===== config.mk =====
export PLATFORM = asap7
export DESIGN_NAME = fft64_reorder
export DESIGN_NICKNAME = d
export VERILOG_FILES = /design/src/rtl/fft64_reorder.sv
export SDC_FILE = /design/constraint.sdc
export NUM_CORES = 2
export LEC_CHECK = 0
export BUFFER_PORTS_ARGS = -buffer_cell BUFx2_ASAP7_75t_R
export CAP_MARGIN = 15
export CORE_UTILIZATION = 26
export CORNER = BC
export DETAILED_ROUTE_END_ITERATION = 10
export SETUP_SLACK_MARGIN = 5.0
export SYNTH_ARGS = -nofsm -noshare
export SYNTH_HDL_FRONTEND = slang
export SYNTH_SLANG_ARGS = --single-unit

===== constraint.sdc =====
# times in ps, capacitances in fF
create_clock -name CLK -period 750 [get_ports CLK]
set_clock_uncertainty 20 [all_clocks]
set_input_delay 112.5 -clock CLK [delete_from_list [all_inputs] [get_ports CLK]]
set_output_delay 112.5 -clock CLK [all_outputs]
set_load 10 [all_outputs]

===== src/rtl/fft64_reorder.sv =====
// fft64_reorder
// Output-side reader for the fft64 core. FFT results arrive in bit-reversed
// bin order; this block buffers each 64-point frame in one bank of a ping-pong
// memory and re-emits it in natural bin order from the other bank.
//
// Timing: when the last word of a frame is accepted at edge t, the frame's
// full flag is visible during the following cycle, the reader enters DRAIN at
// edge t+1, and bin k leaves the output register at edge t+2+k.
// A drain that ends while the other bank is already full rolls straight into
// that bank, so continuous input gives continuous output.

module fft64_reorder #(
    parameter int W    = 11,  // real/imag sample width (two's complement)
    parameter int N    = 64,  // points per frame (power of 2)
    parameter int LOGN = 6    // log2(N)
) (
    input  logic            CLK,
    input  logic            RST,
    input  logic            valid_b,
    input  logic [W-1:0]    br,
    input  logic [W-1:0]    bi,
    output logic            valid_c,
    output logic [W-1:0]    cr,
    output logic [W-1:0]    ci,
    output logic [LOGN-1:0] idx,
    output logic            sof,
    output logic            eof
);

    // Reader states.
    localparam logic [0:0] S_IDLE  = 1'b0;
    localparam logic [0:0] S_DRAIN = 1'b1;

    // Address of the last bin in a frame.
    localparam logic [LOGN-1:0] LAST = LOGN'(N - 1);

    // Mirror the LOGN address bits: natural bin k lives at address bitrev(k).
    function automatic logic [LOGN-1:0] bitrev(input logic [LOGN-1:0] a);
        logic [LOGN-1:0] r;
        r = '0;
        for (int b = 0; b < LOGN; b++) begin
            r[b] = a[LOGN-1-b];
        end
        return r;
    endfunction

    // ------------------------------------------------------------------
    // Storage: two banks of N complex words, addressed as {bank, addr}.
    // ------------------------------------------------------------------
    logic [2*W-1:0] r_mem [0:2*N-1];

    // Write side
    logic [LOGN-1:0] r_wcnt;
    logic            r_wbank;
    logic            w_wr_en;
    logic            w_wrap;

    // Bank-full flags, one per bank
    logic [1:0]      r_full;

    // Read side
    logic [0:0]      r_state;
    logic            r_rbank;
    logic [LOGN-1:0] r_rcnt;
    logic [0:0]      w_state_nx;
    logic            w_rbank_nx;
    logic [LOGN-1:0] w_rcnt_nx;
    logic            w_rd_done;
    logic [LOGN:0]   w_raddr;

    // Output registers
    logic            r_valid_c;
    logic [W-1:0]    r_cr;
    logic [W-1:0]    r_ci;
    logic [LOGN-1:0] r_idx;
    logic            r_sof;
    logic            r_eof;

    // Words presented while reset is asserted are ignored.
    assign w_wr_en   = valid_b & ~RST;
    assign w_wrap    = w_wr_en && (r_wcnt == LAST);
    assign w_rd_done = (r_state == S_DRAIN) && (r_rcnt == LAST);
    assign w_raddr   = {r_rbank, bitrev(r_rcnt)};

    // Store each accepted input word at the current write address.
    // NOTE: the buffer has no reset; every location is written before the
    // reader can reach it, and leaving it out keeps the array mappable to RAM.
    always_ff @(posedge CLK) begin
        if (w_wr_en) begin
            r_mem[{r_wbank, r_wcnt}] <= {br, bi};
        end
    end

    // Advance the write address on each accepted word; flip bank on wrap.
    // NOTE: all state registers use non-blocking assignment so every block
    // sees the pre-edge values and simulation matches the synthesised flops.
    always_ff @(posedge CLK) begin
        if (RST) begin
            r_wcnt  <= '0;
            r_wbank <= 1'b0;
        end else if (valid_b) begin
            r_wcnt <= r_wcnt + 1'b1;
            if (r_wcnt == LAST) begin
                r_wbank <= ~r_wbank;
            end
        end
    end

    // Mark a bank full when its last word lands; release it after its last read.
    always_ff @(posedge CLK) begin
        if (RST) begin
            r_full <= '0;
        end else begin
            for (int b = 0; b < 2; b++) begin
                if (w_wrap && (r_wbank == 1'(b))) begin
                    r_full[b] <= 1'b1;
                end else if (w_rd_done && (r_rbank == 1'(b))) begin
                    r_full[b] <= 1'b0;
                end
            end
        end
    end

    // Reader next-state: start on any full bank, chain into the other bank
    // at the end of a drain if it has filled in the meantime.
    // NOTE: every output of this block gets a default first, so no path can
    // leave a signal unassigned and infer a latch.
    always_comb begin
        w_state_nx = r_state;
        w_rbank_nx = r_rbank;
        w_rcnt_nx  = r_rcnt;
        case (r_state)
            S_IDLE: begin
                if (|r_full) begin
                    w_state_nx = S_DRAIN;
                    // With both banks full the write pointer sits on the
                    // older one; otherwise the full bank is the one just left.
                    w_rbank_nx = r_full[r_wbank] ? r_wbank : ~r_wbank;
                    w_rcnt_nx  = '0;
                end
            end
            S_DRAIN: begin
                w_rcnt_nx = r_rcnt + 1'b1;
                if (r_rcnt == LAST) begin
                    if (r_full[~r_rbank]) begin
                        w_rbank_nx = ~r_rbank;
                    end else begin
                        w_state_nx = S_IDLE;
                    end
                end
            end
            default: begin
                w_state_nx = S_IDLE;
            end
        endcase
    end

    // Reader state register.
    always_ff @(posedge CLK) begin
        if (RST) begin
            r_state <= S_IDLE;
            r_rbank <= 1'b0;
            r_rcnt  <= '0;
        end else begin
            r_state <= w_state_nx;
            r_rbank <= w_rbank_nx;
            r_rcnt  <= w_rcnt_nx;
        end
    end

    // Register the read word and its frame markers; data holds when idle.
    always_ff @(posedge CLK) begin
        if (RST) begin
            r_valid_c <= 1'b0;
            r_cr      <= '0;
            r_ci      <= '0;
            r_idx     <= '0;
            r_sof     <= 1'b0;
            r_eof     <= 1'b0;
        end else if (r_state == S_DRAIN) begin
            r_valid_c    <= 1'b1;
            {r_cr, r_ci} <= r_mem[w_raddr];
            r_idx        <= r_rcnt;
            r_sof        <= (r_rcnt == '0);
            r_eof        <= (r_rcnt == LAST);
        end else begin
            r_valid_c <= 1'b0;
            r_sof     <= 1'b0;
            r_eof     <= 1'b0;
        end
    end

    assign valid_c = r_valid_c;
    assign cr      = r_cr;
    assign ci      = r_ci;
    assign idx     = r_idx;
    assign sof     = r_sof;
    assign eof     = r_eof;

endmodule


==> flow_metrics.tcl <==
set metrics [dict create \
    status "finished, violations left" \
    violations "slew limit" \
    dr_total_vias 129226 \
    via_per_inst 8.46 \
    cts.clk_slew.worst_paths_ps 14 \
    wirelength_um 51200 \
    dr_wl_m3_um 24100 \
    leakage_nw 1350 \
    drc_errors 0 \
    rows 316 \
    cts_setup_buffers 0 \
    diodes 0 \
    synth_cell_types 37 \
    synth_commonest_cells "3,222 x AO21x1, 2,864 x DFFHQNx1, 2,814 x NOR2x1, 1,339 x BUFx2, 1,091 x NAND2x1" \
    die_w_um 87.5 \
    dpl_worst_slack_ps 230 \
    tns_ps 0 \
    grt-ovfl-total 0 \
    cts_root_buffer "BUFx24" \
    ios 56 \
    dp_hpwl_um 29800 \
    cp_data_arrival_time_ps 651 \
    drtAntennaViolNets 0 \
    hold_viol_final 0 \
    wl_per_cell_um 3.35 \
    worst_pin_slew_ps 328 \
    powerDensity_mw_per_mm2 6110 \
    hold_class "reg -> reg" \
    htreeDepth 4 \
    dr.pass1.iters 6 \
    cts-buffers-inserted 153 \
    grt_max_degree 122 \
    final_nets 14075 \
    syn2layout_area_growth_pct 1.92 \
    cts_buffer_depth 4 \
    drtIter0Drc 3058 \
    drive_gt1_frac 0.167 \
    worst_slack_ps 179 \
    cp.required_ps 830 \
    grt_pass1_wl_um 71400 \
    dieArea_mm2 0.00766 \
    die_y_um 87.5 \
    async_reset_ff_frac 0 \
    crit_path_end_kind "flip-flop" \
    synth_top_cell_by_area "DFFHQNx1" \
    syn_nets 15116 \
    syn_area_mm2 0.00190 \
    place.gp.congestion 0.565 \
    cp-start-kind "flip-flop" \
    period_share 0.761 \
    synth_seq_cells 2864 \
    synth_warnings 1 \
    synthTopCellsByArea "DFFHQNx1 44%, AO21x1 15%, NOR2x1 13%" \
    critPathKind "reg -> reg" \
    initial_core_util 0.261 \
    cts_tree "done" \
    peakVddDrop_mv 3.07 \
    fmax_mhz 1750 \
    maxSlewViolCount 25 \
    cp_max_fo 84 \
    max_slew_margin -0.0255 \
    yosysMostFrequentCell "AO21x1" \
    synth_area_per_cell_um2 0.126 \
    cts_resized 0 \
    synth_seq_area_share 0.439 \
    cap_violations 0 \
    numPortBuffers 55 \
    m2_length_um 20800 \
    rsz0062_at_grt "false" \
    route.m4.wl_um 5570 \
    grt.total_usage 0.0766 \
    fin_crit_ps 571 \
    synth_top_cell_area_share 0.439 \
    syn_inst 15091 \
    setup_viol 0 \
    grt_pass1_vias 106883 \
    core_mm2 0.00729 \
    insertion_delay_ps 116 \
    numClockSinks 2864 \
    synthFlopType "DFFHQNx1" \
]
-- cells by family (layout without fill, tap and decap cells) --
group,after synthesis,after routing,synth area share
buf+inv,2396,1474,0.0782
flops,2864,2864,0.439
xor+xnor,4,4,0.000338
simple gates,5064,5064,0.234
compound gates,4763,4763,0.248
-- what timing repair did --
item,4_1_cts,5_1_grt
hold buffers,22,0
setup endpoints to repair,0,0
hold endpoints to repair,113,0
-- report_power, final --
group	total, mW	internal, mW	switching, mW	leakage (nW)
clock network	5.46	3.29	2.17	86.9
registers	5.94	5.87	0.0670	360
logic	0.428	0.192	0.236	901
-- worst paths after layout --
check | startpoint | endpoint | slack [ps] | depth (start not counted)
worst max-delay path | r_rcnt[5] | cr[10] | 179 | 8
worst min-delay path | r_mem[127][7] | r_mem[127][7] | 25 | 2
worst max register to register | r_rcnt[5] | cr[10] | 179 | 8
worst min register to register | r_mem[127][7] | r_mem[127][7] | 25 | 2
-- layout make-up --
class	instances	area, um2
Clock buffer	241	82.3
Clock inverter	33	4.91
Fill cell	30392	5350
Inverter	970	42.6
Multi-Input combinational cell	9831	917
Sequential cell	2864	835
Tap cell	1109	32.3
Timing Repair Buffer	230	22.8
-- state kept, by name (all words and copies together), names as in the netlist --
register / count
ci: 11
cr: 11
eof: 1
idx: 6
r_full: 2
r_mem: 2816
r_rbank: 1
r_rcnt: 6
r_state: 1
r_wbank: 1
r_wcnt: 6
sof: 1
valid_c: 1
-- through the flow --
step / area [um2] / hold WS, ps / std cells / power [mW] / utilization
after floorplan: 1900 / 22.4 / 15091 / 6.51 / -
after global placement: 1850 / 24.4 / 14980 / 6.57 / 0.253
after detailed placement: 1850 / 24.3 / 14981 / 6.57 / 0.254
after CTS: 1940 / 0.736 / 15277 / 11.9 / 0.266
after global routing: 1940 / 15.0 / 15278 / 12.0 / 0.266
final: 1940 / 25.0 / 15278 / 11.8 / 0.266
-- critical path, stage by stage (launching register included) --
cell and delay [ps]:
DFFHQNx3 88, INVx6 48, AND2x2 78, BUFx6f 32, OA211x2 66, OR4x1 26
OA211x2 25, OR4x1 35, AO32x1 25
-- layer usage --
| metal | vias up | global-route usage | part of all wire |
|---|---|---|---|
| M1 | 47962 | - | - |
| M2 | 73707 | 0.187 | 0.41 |
| M3 | 7128 | 0.154 | 0.47 |
| M4 | 421 | 0.0231 | 0.11 |
| M5 | 8 | 0.00807 | 0.015 |
| M6 | 0 | 0 | 0.00021 |
| M7 | - | 0 | 0 |
-- cells in the final DEF (no fill, tap or decap), types with 6 or more instances in the layout --
cell type     n
AO221x1      30
AND3x1      123
AOI22x1      33
OA211x2    1021
BUFx2        77
OR4x1        64
OA21x2      116
AOI21x1      17
AO32x1       17
AO21x1     3222
OR2x2       105
INVx1       966
OAI22x1      31
AO33x2       80
NOR2x1     2813
OR5x1        38
AO22x1        7
AOI211x1     52
BUFx24      160
OA33x2       14
BUFx4f       26
BUFx6f       52
AND4x1       10
BUFx12       33
INVx3        22
AO222x2       6
NAND2x1    1091
OAI21x1      98
OR3x1       330
AND2x2      485
BUFx3       121
OA31x2       13
DFFHQNx1   2860
Note: power is estimated with default switching activity, not from simulation.
